<file path="config.mk">
export PLATFORM = asap7
export DESIGN_NAME = axi_lite_slave
export DESIGN_NICKNAME = d
export VERILOG_FILES = /design/src/rtl/axi_i2c_pkg.sv /design/src/rtl/axi_hold_reg.sv /design/src/rtl/axi_lite_slave.sv
export SDC_FILE = /design/constraint.sdc
export NUM_CORES = 1
export LEC_CHECK = 0
export BUFFER_PORTS_ARGS = -buffer_cell BUFx2_ASAP7_75t_R
export CORE_UTILIZATION = 51
export CORNER = TC
export CTS_CLUSTER_SIZE = 24
export DETAILED_ROUTE_END_ITERATION = 10
export PLACE_DENSITY = 0.82
export SLEW_MARGIN = 10
export SYNTH_ARGS = -nofsm -noshare
export SYNTH_HDL_FRONTEND = slang
export SYNTH_SLANG_ARGS = --single-unit
</file>
<file path="constraint.sdc">
# times in ps, capacitances in fF
create_clock -name ACLK -period 360 [get_ports ACLK]
set_input_delay 108 -clock ACLK [delete_from_list [all_inputs] [get_ports ACLK]]
set_output_delay 108 -clock ACLK [all_outputs]
set_load 1 [all_outputs]
</file>
<file path="src/rtl/axi_i2c_pkg.sv">
// Shared widths, AXI response codes and controller states for the AXI-to-I2C bridge.
package axi_i2c_pkg;

    localparam int ADDR_W  = 32;
    localparam int DATA_W  = 32;
    localparam int RDATA_W = 32;
    localparam int RESP_W  = 2;
    localparam int OADDR_W = ADDR_W + DATA_W;

    localparam logic [1:0] RESP_OKAY   = 2'b00;
    localparam logic [1:0] RESP_SLVERR = 2'b10;

    typedef enum logic [2:0] {
        IDLE,
        WR_REQ,
        WR_RESP,
        RD_REQ,
        RD_WAIT,
        RD_RESP
    } state_e;

endpackage

</file>
<file path="src/rtl/axi_hold_reg.sv">
// Single-entry VALID/READY holding register: takes one beat, keeps it until cleared.
module axi_hold_reg #(
    parameter int WIDTH = 32
) (
    input  logic             clk_i,
    input  logic             rst_i,
    input  logic             en_i,
    input  logic             valid_i,
    input  logic [WIDTH-1:0] data_i,
    input  logic             clear_i,
    output logic             ready_o,
    output logic             full_o,
    output logic [WIDTH-1:0] data_o
);

    logic             full_q;
    logic [WIDTH-1:0] data_q;

    // Gated by reset so the bus never sees READY while the bridge is held in reset.
    assign ready_o = en_i & ~full_q & ~rst_i;
    assign full_o  = full_q;
    assign data_o  = data_q;

    always_ff @(posedge clk_i) begin
        if (rst_i) begin
            full_q <= 1'b0;
            data_q <= '0;
        end else if (clear_i) begin
            full_q <= 1'b0;
        end else if (valid_i && ready_o) begin
            full_q <= 1'b1;
            data_q <= data_i;
        end
    end

endmodule

</file>
<file path="src/rtl/axi_lite_slave.sv">
// AXI4-Lite front end of the AXI-to-I2C bridge: forwards one write or read at a time
// to the I2C master and returns the AXI response once the master reports completion.
module axi_lite_slave
    import axi_i2c_pkg::*;
#(
    parameter int ADDR_WIDTH        = ADDR_W,
    parameter int DATA_WIDTH        = DATA_W,
    parameter int RDATA_WIDTH       = RDATA_W,
    parameter int RESPONSE_WIDTH    = RESP_W,
    parameter int OUTPUT_ADDR_WIDTH = ADDR_WIDTH + DATA_WIDTH
) (
    input  logic                         ACLK,
    input  logic                         ARESET,
    input  logic                         AWVALID,
    output logic                         AWREADY,
    input  logic [ADDR_WIDTH-1:0]        AWADDR,
    input  logic                         WVALID,
    output logic                         WREADY,
    input  logic [DATA_WIDTH-1:0]        WDATA,
    output logic                         BVALID,
    input  logic                         BREADY,
    output logic [RESPONSE_WIDTH-1:0]    BRESP,
    input  logic                         ARVALID,
    output logic                         ARREADY,
    input  logic [ADDR_WIDTH-1:0]        ARADDR,
    output logic                         RVALID,
    input  logic                         RREADY,
    output logic [RDATA_WIDTH-1:0]       RDATA,
    output logic [RESPONSE_WIDTH-1:0]    RRESP,
    output logic [OUTPUT_ADDR_WIDTH-1:0] ADDR_DATA_OUT,
    output logic                         VALID_ADDR_DATA_OUT,
    input  logic                         VALID_ADDR_DATA_OUT_ACK_VALID,
    input  logic                         VALID_ADDR_DATA_OUT_ACK,
    input  logic                         PENDING_TRANSACTION_WR,
    input  logic                         PENDING_TRANSACTION_RD,
    output logic                         I2C_MASTER_TRIGGER,
    input  logic                         RDATA_VALID,
    input  logic [RDATA_WIDTH-1:0]       RDATA_OUT,
    output logic                         RDATA_VALID_ACK
);

    state_e state_q, state_d;

    logic                      awFull, wFull, arFull;
    logic [ADDR_WIDTH-1:0]     awAddr, arAddr;
    logic [DATA_WIDTH-1:0]     wData;
    logic                      wrDone, rdDone;

    logic [RESPONSE_WIDTH-1:0] bresp_q, rresp_q;
    logic [RDATA_WIDTH-1:0]    rdata_q;
    logic                      rdataAck_q;

    assign wrDone = (state_q == WR_REQ)  && VALID_ADDR_DATA_OUT_ACK_VALID;
    assign rdDone = (state_q == RD_WAIT) && RDATA_VALID;

    axi_hold_reg #(.WIDTH(ADDR_WIDTH)) u_awReg (
        .clk_i   (ACLK),
        .rst_i   (ARESET),
        .en_i    (1'b1),
        .valid_i (AWVALID),
        .data_i  (AWADDR),
        .clear_i (wrDone),
        .ready_o (AWREADY),
        .full_o  (awFull),
        .data_o  (awAddr)
    );

    axi_hold_reg #(.WIDTH(DATA_WIDTH)) u_wReg (
        .clk_i   (ACLK),
        .rst_i   (ARESET),
        .en_i    (1'b1),
        .valid_i (WVALID),
        .data_i  (WDATA),
        .clear_i (wrDone),
        .ready_o (WREADY),
        .full_o  (wFull),
        .data_o  (wData)
    );

    // Reads are only accepted while idle so a queued write keeps priority.
    axi_hold_reg #(.WIDTH(ADDR_WIDTH)) u_arReg (
        .clk_i   (ACLK),
        .rst_i   (ARESET),
        .en_i    (state_q == IDLE),
        .valid_i (ARVALID),
        .data_i  (ARADDR),
        .clear_i (rdDone),
        .ready_o (ARREADY),
        .full_o  (arFull),
        .data_o  (arAddr)
    );

    always_ff @(posedge ACLK) begin
        if (ARESET) begin
            state_q <= IDLE;
        end else begin
            state_q <= state_d;
        end
    end

    always_comb begin
        state_d = state_q;
        case (state_q)
            IDLE: begin
                if (awFull && wFull && !PENDING_TRANSACTION_WR) begin
                    state_d = WR_REQ;
                end else if (arFull && !PENDING_TRANSACTION_RD) begin
                    state_d = RD_REQ;
                end
            end
            WR_REQ:  if (VALID_ADDR_DATA_OUT_ACK_VALID) state_d = WR_RESP;
            WR_RESP: if (BREADY)                        state_d = IDLE;
            RD_REQ:                                     state_d = RD_WAIT;
            RD_WAIT: if (RDATA_VALID)                   state_d = RD_RESP;
            RD_RESP: if (RREADY)                        state_d = IDLE;
            default:                                    state_d = IDLE;
        endcase
    end

    always_comb begin
        VALID_ADDR_DATA_OUT = (state_q == WR_REQ);
        I2C_MASTER_TRIGGER  = (state_q == RD_REQ);
        BVALID              = (state_q == WR_RESP);
        RVALID              = (state_q == RD_RESP);
        ADDR_DATA_OUT       = '0;
        case (state_q)
            WR_REQ:           ADDR_DATA_OUT = {awAddr, wData};
            RD_REQ, RD_WAIT:  ADDR_DATA_OUT = {arAddr, {DATA_WIDTH{1'b0}}};
            default:          ADDR_DATA_OUT = '0;
        endcase
    end

    // Response fields are registered so they stay stable while BVALID/RVALID wait.
    always_ff @(posedge ACLK) begin
        if (ARESET) begin
            bresp_q    <= '0;
            rresp_q    <= '0;
            rdata_q    <= '0;
            rdataAck_q <= 1'b0;
        end else begin
            rdataAck_q <= rdDone;
            if (wrDone) begin
                bresp_q <= VALID_ADDR_DATA_OUT_ACK ? RESPONSE_WIDTH'(RESP_OKAY)
                                                   : RESPONSE_WIDTH'(RESP_SLVERR);
            end
            if (rdDone) begin
                rdata_q <= RDATA_OUT;
                rresp_q <= RESPONSE_WIDTH'(RESP_OKAY);
            end
        end
    end

    assign BRESP           = bresp_q;
    assign RRESP           = rresp_q;
    assign RDATA           = rdata_q;
    assign RDATA_VALID_ACK = rdataAck_q;

endmodule

</file>
==> results.sh, run 1 <==
export IMPL_outcome="complete, but fails checks"
export IMPL_violations="negative setup slack"
export IMPL_clock_sinks=136
export IMPL_final_layout_size_suffix_gt1_frac=0.5405
export IMPL_start_kind="flop"
export IMPL_via_per_inst=6.975
export IMPL_slowest_stage="DFFHQNx2"
export IMPL_grt_overflow=0
export IMPL_path_class="reg2out"
export IMPL_finalWorstSetupSlack_ps=-55.89
export IMPL_final_common_cell="BUFx2"
export IMPL_crit_required_ps=252
export IMPL_cts_root_buf="BUFx4"
export IMPL_die_area_um2=222.3
export IMPL_period_share=1.155
export IMPL_worst_pin_slew_ps=224.0
export IMPL_ys_ff_latch=136
export IMPL_crit_path_cell_trace="INVx3 > AND3x4 > NOR2x2 > BUFx10 > OAI22x1 > BUFx3"
export IMPL_path_max_fanout=8
export IMPL_grt_pass1_wl_um=3128
export IMPL_period_minus_slack_ps=415.9
export IMPL_cts_tree="built"
export IMPL_row_count=47
export IMPL_final_cell_mix="BUFx2, DFFHQNx1, OA21x2"
export IMPL_end_kind="primary output"
export IMPL_die_y_um=14.91
export IMPL_slew_headroom=0.3000
export IMPL_stdcell_count=921
export IMPL_area_delta_synth_final_pct=34.04
export IMPL_remaining_drc_errors=0
export IMPL_clk_pin_slew_worst_paths_ps=18
export IMPL_drv_slew=0
export IMPL_wl_per_cell_um=2.181
export IMPL_critical_path_arrival_ps=308
export IMPL_ys_flop_type="DFFHQNx1"
export IMPL_yosysSeqAreaShare=0.4665
export IMPL_clock_fmax_ghz=2.404
export IMPL_yosysWarningCount=1
export IMPL_vias=6424
export IMPL_grtUsageTotal=0.1085
export IMPL_slowest_delay_ps=79
export IMPL_p_per_area_nw_per_um2=15670
export IMPL_clkLatencyLatePin_ps=83
export IMPL_routed_wl_um=2009
export IMPL_synth_area_per_cell_um2=0.1505
export IMPL_io_pins=248
export IMPL_die_w_um=14.91
export IMPL_num_nets_final=954
export IMPL_syn_cell_area_um2=85.02
export IMPL_setup_viol=66
export IMPL_grt_start_max_net_pins=55
export IMPL_leakage_nw=111.6
export IMPL_dp_slack_ps=11.82
export IMPL_synth_cells=565
export IMPL_rsz0062_at_grt="yes"
export IMPL_cap_violations=0
export IMPL_ir_worst_vdd_mv=6.075
export IMPL_antennaDiodeCount=0
export IMPL_start_util=0.5213
export IMPL_h_tree_depth=4
export IMPL_grt_pass1_vias=6334
export IMPL_ant_nets=0
export IMPL_numPortBuffers=244
export IMPL_nFillCells=741
export IMPL_hpwlAfterDp_um=1460
export IMPL_hold_class="in2reg"
export IMPL_cts_buffer_depth=2
export IMPL_fin_util=0.6987
export IMPL_finalSetupTns_ps=-3099
export IMPL_dr_pass1_iters=4
export IMPL_routabilityCongestion=0.5733
export IMPL_core_um2=163.1
export IMPL_final_hold_viol_count=0
export IMPL_async_reset_ff_frac=0
export IMPL_drt_iter0_drc=152
export IMPL_numCtsBuffers=17
export IMPL_synth_distinct_cells=28
export IMPL_fin_hold_ws_ps=44.89
export IMPL_clock_skew_ps=5.166
export IMPL_dp_cells=875
-- path summary, 6_finish.rpt --
kind	start	endpoint	slack, ps	cells past startpoint
max	state_q[0]	ADDR_DATA_OUT[32]	-56	6
min	RDATA_OUT[23]	RDATA[23]	45	2
min reg2reg	RDATA[8]	RDATA[8]	63	2
max reg2reg	state_q[2]	u_awReg.data_o[27]	42	7
-- synthesized netlist by cell type (all sizes together) (4+ instances only) --
cell type | count | area (µm²)
AND3 | 6 | 0.5249
AO22 | 32 | 4.199
BUF | 56 | 6.313
DFFHQN | 136 | 39.66
INV | 43 | 1.954
NAND2 | 4 | 0.3499
NOR2 | 39 | 3.470
OA21 | 98 | 10.00
OAI21 | 96 | 11.20
OAI22 | 32 | 4.666
OR3 | 4 | 0.3499
OR4 | 4 | 0.4082
-- routing by layer --
layer | vias up | track usage | wire length, µm
M3 | 472 | 0.2044 | 933
M1 | 2463 | - | -
M7 | - | 0 | 0
M5 | 0 | 0.05880 | 153
M2 | 3341 | 0.2243 | 692
M6 | 0 | 0 | 0
M4 | 148 | 0.04791 | 230
-- state kept, by name, summed over array words and instances (netlist names) --
register	count
u_wReg.full_o	1
u_wReg.data_o	32
u_arReg.full_o	1
u_arReg.data_o	32
u_awReg.data_o	32
RDATA	32
RDATA_VALID_ACK	1
state_q	3
BRESP	1
u_awReg.full_o	1
-- final cells by class --
type / count / area [µm²] / area share
clock inverters: 11 / 2.114 / 0.01855
repair buffers: 284 / 24.01 / 0.2107
inverters: 43 / 1.983 / 0.01740
flip-flops and latches: 136 / 39.69 / 0.3483
well taps: 94 / 2.741 / 0.02405
tie cells: 3 / 0.1312 / 0.001151
multi-input cells: 329 / 38.17 / 0.3350
clock buffers: 21 / 5.118 / 0.04491
-- stage by stage --
| step | power [mW] | area, µm² |
|---|---|---|
| 2_1_floorplan | 1.077 | 85.10 |
| 3_5_place_dp | 1.176 | 102.3 |
| 6_report | 1.786 | 114.0 |
| 5_1_grt | 1.834 | 114.0 |
| 4_1_cts | 1.771 | 112.7 |
| 3_3_place_gp | 1.166 | 102.3 |
-- critical path: cells and delay by family (launching register included) --
| family | cells | cell delay [ps] |
|---|---|---|
| AO/OA/AOI/OAI | 1 | 18 |
| buffers and inverters | 3 | 73 |
| flip-flops | 1 | 79 |
| AND/OR/NAND/NOR | 2 | 51 |
-- power by group --
group	switching (mW)	total [mW]	internal (mW)
Combinational	0.249	0.533	0.284
Sequential	0.0917	0.713	0.621
Clock	0.214	0.540	0.326
Total	0.555	1.79	1.23
-- cell families (layout without fill, tap and decap cells) --
kind of cell,count (synthesis),count (layout),synth area share
other,1,3,0.0005145
DFF,136,136,0.4665
buffers and inverters,99,359,0.09724
AOI/OAI and AO/OA,265,265,0.3646
and+or+nand+nor,64,64,0.07117
-- what timing repair did --
item	CTS	global route
hold buffers	0	0
gates cloned	5	1
endpoints found under the setup margin	66	67
pin swaps	6	4
resized for setup	76	27
setup buffers	8	3
No activity file was read; power rests on OpenSTA's default activity.
==> run 2: changes to the inputs <==
ABC_AREA = 1   (was not set)
CORE_UTILIZATION = 52   (was 51)
PLACE_DENSITY = 0.83   (was 0.82)
==> results.sh, run 2 <==
export IMPL_start_util=0.5327
export IMPL_drt_iter0_drc=113
export IMPL_min_to="BRESP[1]"
export IMPL_num_nets_final=1058
export IMPL_numCtsBuffers=17
export IMPL_slew_headroom=0.2044
export IMPL_stdcell_count=1027
export IMPL_grt_start_max_net_pins=60
export IMPL_dr_pass1_iters=4
export IMPL_synthAdderAreaFrac=0
export IMPL_leakage_nw=112.6
export IMPL_row_count=48
export IMPL_final_layout_size_suffix_gt1_frac=0.3899
export IMPL_area_delta_synth_final_pct=32.48
export IMPL_via_per_inst=6.460
export IMPL_regArea_um2=39.66
export IMPL_drv_slew=0
export IMPL_ir_worst_vdd_mv=5.035
export IMPL_grtUsageTotal=0.1059
export IMPL_die_area_um2=231.0
export IMPL_start_kind="flop"
export IMPL_syn_cell_area_um2=90.59
export IMPL_cts_root_buf="BUFx4"
export IMPL_io_pins=248
export IMPL_synth_area_per_cell_um2=0.1352
export IMPL_synth_cells=670
export IMPL_die_y_um=15.20
export IMPL_critical_path_arrival_ps=298
export IMPL_violations="negative setup slack"
export IMPL_vias=6634
export IMPL_route_m4_wl_um=260
export IMPL_multiInputGateArea_um2=43.19
export IMPL_period_minus_slack_ps=406.2
export IMPL_outcome="complete, but fails checks"
export IMPL_clock_sinks=136
export IMPL_hpwlAfterDp_um=1425
export IMPL_hold_class="in2reg"
export IMPL_r2r_cells=9
export IMPL_grt_overflow=0
export IMPL_clkLatencyLatePin_ps=84
export IMPL_yosysSeqAreaShare=0.4378
export IMPL_synth_comb_area_leader="compound AO/OA/AOI/OAI gates"
export IMPL_routabilityCongestion=0.5754
export IMPL_path_class="reg2out"
export IMPL_synthXorXnorAreaFrac=0
export IMPL_p_per_area_nw_per_um2=12340
export IMPL_r2r_end="u_wReg.data_o[1]"
export IMPL_clock_skew_ps=6.933
export IMPL_die_w_um=15.20
export IMPL_hold_depth=2
export IMPL_crit_required_ps=252
export IMPL_synth_compound_area_frac=0.3158
export IMPL_synth_commonest_cells="DFFHQNx1, INVx1, OAI21x1, AOI21x1, NAND2x1"
export IMPL_final_hold_viol_count=0
export IMPL_ctsHoldBuffers=0
export IMPL_wl_m2_um=727
export IMPL_path_max_fanout=8
export IMPL_min_delay_start="VALID_ADDR_DATA_OUT_ACK"
export IMPL_rsz0062_at_grt="yes"
export IMPL_async_reset_ff_frac=0
export IMPL_finalWorstSetupSlack_ps=-46.24
export IMPL_ant_nets=0
export IMPL_clock_fmax_ghz=2.462
export IMPL_yosysWarningCount=1
export IMPL_ys_flop_type="DFFHQNx1"
export IMPL_grt_pass1_wl_um=3119
export IMPL_wl_per_cell_um=1.946
export IMPL_ys_ff_latch=136
export IMPL_synthSimpleGateAreaFrac=0.1384
export IMPL_cts_buffer_depth=2
export IMPL_routed_wl_um=1999
export IMPL_worst_pin_slew_ps=254.6
export IMPL_end_kind="primary output"
export IMPL_fin_util=0.7057
export IMPL_ys_top_cells_by_area="DFFHQNx1, OAI21x1, AO22x1, AOI21x1, NAND2x1"
export IMPL_final_cell_mix="BUFx2, DFFHQNx1, INVx1"
export IMPL_synth_most_common_cell="DFFHQNx1"
export IMPL_numPortBuffers=244
export IMPL_setup_viol=65
export IMPL_remaining_drc_errors=0
export IMPL_antennaDiodeCount=0
export IMPL_r2r_start="state_q[1]"
export IMPL_h_tree_depth=4
export IMPL_m3WireLength_um=868
export IMPL_period_share=1.128
export IMPL_synth_top_area_frac=0.4378
export IMPL_grt_pass1_vias=6342
export IMPL_clk_pin_slew_worst_paths_ps=16
export IMPL_final_common_cell="BUFx2"
export IMPL_cap_violations=0
export IMPL_ff2ff_setup_slack_ps=44
export IMPL_synth_distinct_cells=27
export IMPL_dp_cells=978
export IMPL_synth_top_cell_by_area="DFFHQNx1"
export IMPL_nFillCells=841
export IMPL_core_um2=170.1
export IMPL_cts_tree="built"
-- run 2: cell types whose count changed after synthesis, moves of 5 or more --
cell	previous run	this run
BUFx2	23	29
NAND2x1	4	68
AOI21x1	0	68
AO22x1	32	64
OA21x2	98	4
BUFx12f	8	0
OAI22x1	32	0
BUFx4f	2	8
NAND3x1	0	5
BUFx3	18	7
INVx1	39	112
-- run 2: cell families after synthesis --
logic type / count (synthesis)
AO/OA/AOI/OAI: 238
buffers and inverters: 166
AND/OR/NAND/NOR: 129
flip-flops: 136
other: 1
-- run 2: timing repair --
| action | CTS | global route |
|---|---|---|
| endpoints found under the setup margin | 66 | 67 |
| resized for setup | 104 | 6 |
| cloned | 6 | 0 |
| setup buffers | 9 | 3 |
| pin swaps | 2 | 0 |
-- run 2: critical path: stages (launching register included) --
cell,delay [ps]
DFFHQNx1,64
BUFx3,29
NAND2x2,14
NOR2x2,20
INVx5,22
BUFx12f,27
NOR2x2,12
BUFx3,20
-- run 2: layout make-up --
class,count,area share
tie cells,3,0.001093
inverters,115,0.04313
well taps,96,0.02333
clock buffers,23,0.04228
flip-flops and latches,136,0.3305
clock inverters,9,0.007290
repair buffers,278,0.1926
multi-input cells,367,0.3599
-- run 2: worst max path at each step --
stage | slack, ps | startpoint | depth (start not counted) | endpoint
3_3_place_gp | 34 | state_q[1] | 6 | ADDR_DATA_OUT[63]
4_1_cts | -46 | state_q[1] | 6 | ADDR_DATA_OUT[47]
2_1_floorplan | 29 | state_q[0] | 7 | ADDR_DATA_OUT[10]
3_5_place_dp | 29 | state_q[0] | 9 | u_wReg.data_o[19]
6_report | -46 | state_q[1] | 7 | ADDR_DATA_OUT[27]
5_1_grt | -59 | state_q[1] | 7 | ADDR_DATA_OUT[27]
-- run 2: metrics by stage --
step	hold slack, ps	TNS (ps)	setup WS, ps	power (mW)	instance area [µm²]
floorplan	51.32	0	28.79	0.8242	90.67
global placement	52.67	0	33.67	0.8930	108.6
detailed placement	53.13	0	28.62	0.8956	108.6
CTS	32.14	-2696	-46.12	1.478	119.7
global route	29.08	-3614	-59.02	1.519	120.0
finish	33.33	-2751	-46.24	1.481	120.0
-- run 2: power breakdown --
part	switching, mW	internal [mW]	total, mW
Clock	0.196	0.310	0.506
Sequential	0.0328	0.531	0.563
Combinational	0.234	0.176	0.411
-- run 2: routing by layer --
metal / track usage / vias to the layer above / part of all wire
M4: 0.05445 / 148 / 0.13
M5: 0.04879 / 0 / 0.072
M6: 0 / 0 / 0
M1: - / 2662 / -
M7: 0 / - / 0
M2: 0.2330 / 3391 / 0.36
M3: 0.1880 / 433 / 0.43
==> run 3: changes to the inputs <==
REMOVE_ABC_BUFFERS = 1   (was not set)
==> results.sh, run 3 (same netlist as run 2, synthesis figures left out) <==
export IMPL_grt_start_max_net_pins=63
export IMPL_via_per_inst=6.317
export IMPL_cts_buffer_depth=2
export IMPL_dr_pass1_iters=2
export IMPL_period_share=1.136
export IMPL_crit_required_ps=252
export IMPL_p_per_area_nw_per_um2=12700
export IMPL_cts_tree="built"
export IMPL_ir_worst_vdd_mv=4.712
export IMPL_final_layout_size_suffix_gt1_frac=0.3782
export IMPL_die_y_um=15.20
export IMPL_dp_cells=981
export IMPL_numPortBuffers=244
export IMPL_finalWorstSetupSlack_ps=-48.91
export IMPL_clock_fmax_ghz=2.446
export IMPL_clock_sinks=136
export IMPL_m3WireLength_um=791
export IMPL_clkLatencyLatePin_ps=83
export IMPL_grt_overflow=0
export IMPL_path_class="reg2out"
export IMPL_power_mw=1.534
export IMPL_end_kind="primary output"
export IMPL_grtUsageTotal=0.1011
export IMPL_h_tree_depth=4
export IMPL_stdcell_count=1032
export IMPL_setup_viol=67
export IMPL_route_m4_wl_um=276
export IMPL_rsz0062_at_grt="yes"
export IMPL_period_minus_slack_ps=408.9
export IMPL_grt_pass1_wl_um=2994
export IMPL_row_count=48
export IMPL_routabilityCongestion=0.5785
export IMPL_vias=6519
export IMPL_hold_class="in2reg"
export IMPL_antennaDiodeCount=0
export IMPL_path_max_fanout=12
export IMPL_remaining_drc_errors=0
export IMPL_slew_headroom=0.5080
export IMPL_clk_pin_slew_worst_paths_ps=16
export IMPL_final_hold_viol_count=0
export IMPL_clock_skew_ps=5.060
export IMPL_drt_iter0_drc=193
export IMPL_wl_per_cell_um=1.886
export IMPL_leakage_nw=112.6
export IMPL_worst_pin_slew_ps=157.4
export IMPL_fin_util=0.7102
export IMPL_cap_violations=0
export IMPL_outcome="complete, but fails checks"
export IMPL_wl_m2_um=787
export IMPL_drv_slew=0
export IMPL_cts_root_buf="BUFx4"
export IMPL_placed_area_um2=108.8
export IMPL_violations="negative setup slack"
export IMPL_finalSetupTns_ps=-2812
export IMPL_grt_pass1_vias=6237
export IMPL_num_nets_final=1063
export IMPL_io_pins=248
export IMPL_critical_path_arrival_ps=301
export IMPL_area_delta_synth_final_pct=33.33
export IMPL_die_area_um2=231.0
export IMPL_hpwlAfterDp_um=1444
export IMPL_start_kind="flop"
export IMPL_numCtsBuffers=17
export IMPL_final_cell_mix="BUFx2, DFFHQNx1, INVx1"
export IMPL_core_um2=170.1
export IMPL_ant_nets=0
export IMPL_stdcell_area_um2=120.8
export IMPL_routed_wl_um=1946
export IMPL_die_w_um=15.20
export IMPL_start_util=0.5327
export IMPL_final_common_cell="BUFx2"
-- run 3: worst max-delay path, stage by stage (launching register included) --
cell	delay, ps
DFFHQNx1	59
BUFx3	29
NAND2x2	15
NOR2x2	17
BUFx3	24
BUFx6f	20
AO22x1	29
BUFx2	21
-- run 3: timing repair --
item	in CTS	in global routing
endpoints found under the setup margin	67	68
pin swaps	2	0
cloned	2	3
hold buffers	0	0
resized for setup	20	62
setup buffers	5	9
-- run 3: path summary, 6_finish.rpt --
kind / from / endpoint / slack, ps / cells past startpoint
worst min register to register: u_awReg.data_o[14] / u_awReg.data_o[14] / 52 / 1
worst max-delay path: state_q[1] / ADDR_DATA_OUT[51] / -49 / 7
worst max register to register: state_q[0] / u_wReg.data_o[29] / 44 / 9
worst min-delay path: VALID_ADDR_DATA_OUT_ACK / BRESP[1] / 35 / 2
-- run 3: routing by layer --
| layer | GRT usage | part of all wire |
|---|---|---|
| M2 | 0.2360 | 0.40 |
| M6 | 0 | 0 |
| M3 | 0.1709 | 0.41 |
| M4 | 0.05943 | 0.14 |
| M7 | 0 | 0 |
| M5 | 0.03539 | 0.047 |
-- run 3: through the flow --
stage               hold WS, ps  worst slack [ps]
CTS                       32.96            -57.83
global placement          52.72             28.26
finish                    34.79            -48.91
global route              30.25            -61.99
detailed placement        53.08             20.71
floorplan                 51.55            -282.0
-- run 3: final cells by class --
cell class / count / area [µm²]
Clock inverter: 10 / 2.070
Sequential cell: 136 / 39.67
Tap cell: 96 / 2.799
Fill cell: 865 / 49.28
Timing Repair Buffer: 283 / 23.09
Inverter: 115 / 5.147
Clock buffer: 22 / 5.555
Tie cell: 3 / 0.1312
Multi-Input combinational cell: 367 / 42.31
-- run 3: power breakdown --
group          total [mW]  switching [mW]  internal (mW)
Clock               0.571           0.218          0.354
Sequential          0.561          0.0305          0.530
Combinational       0.402           0.227          0.175
Total                1.53           0.476           1.06
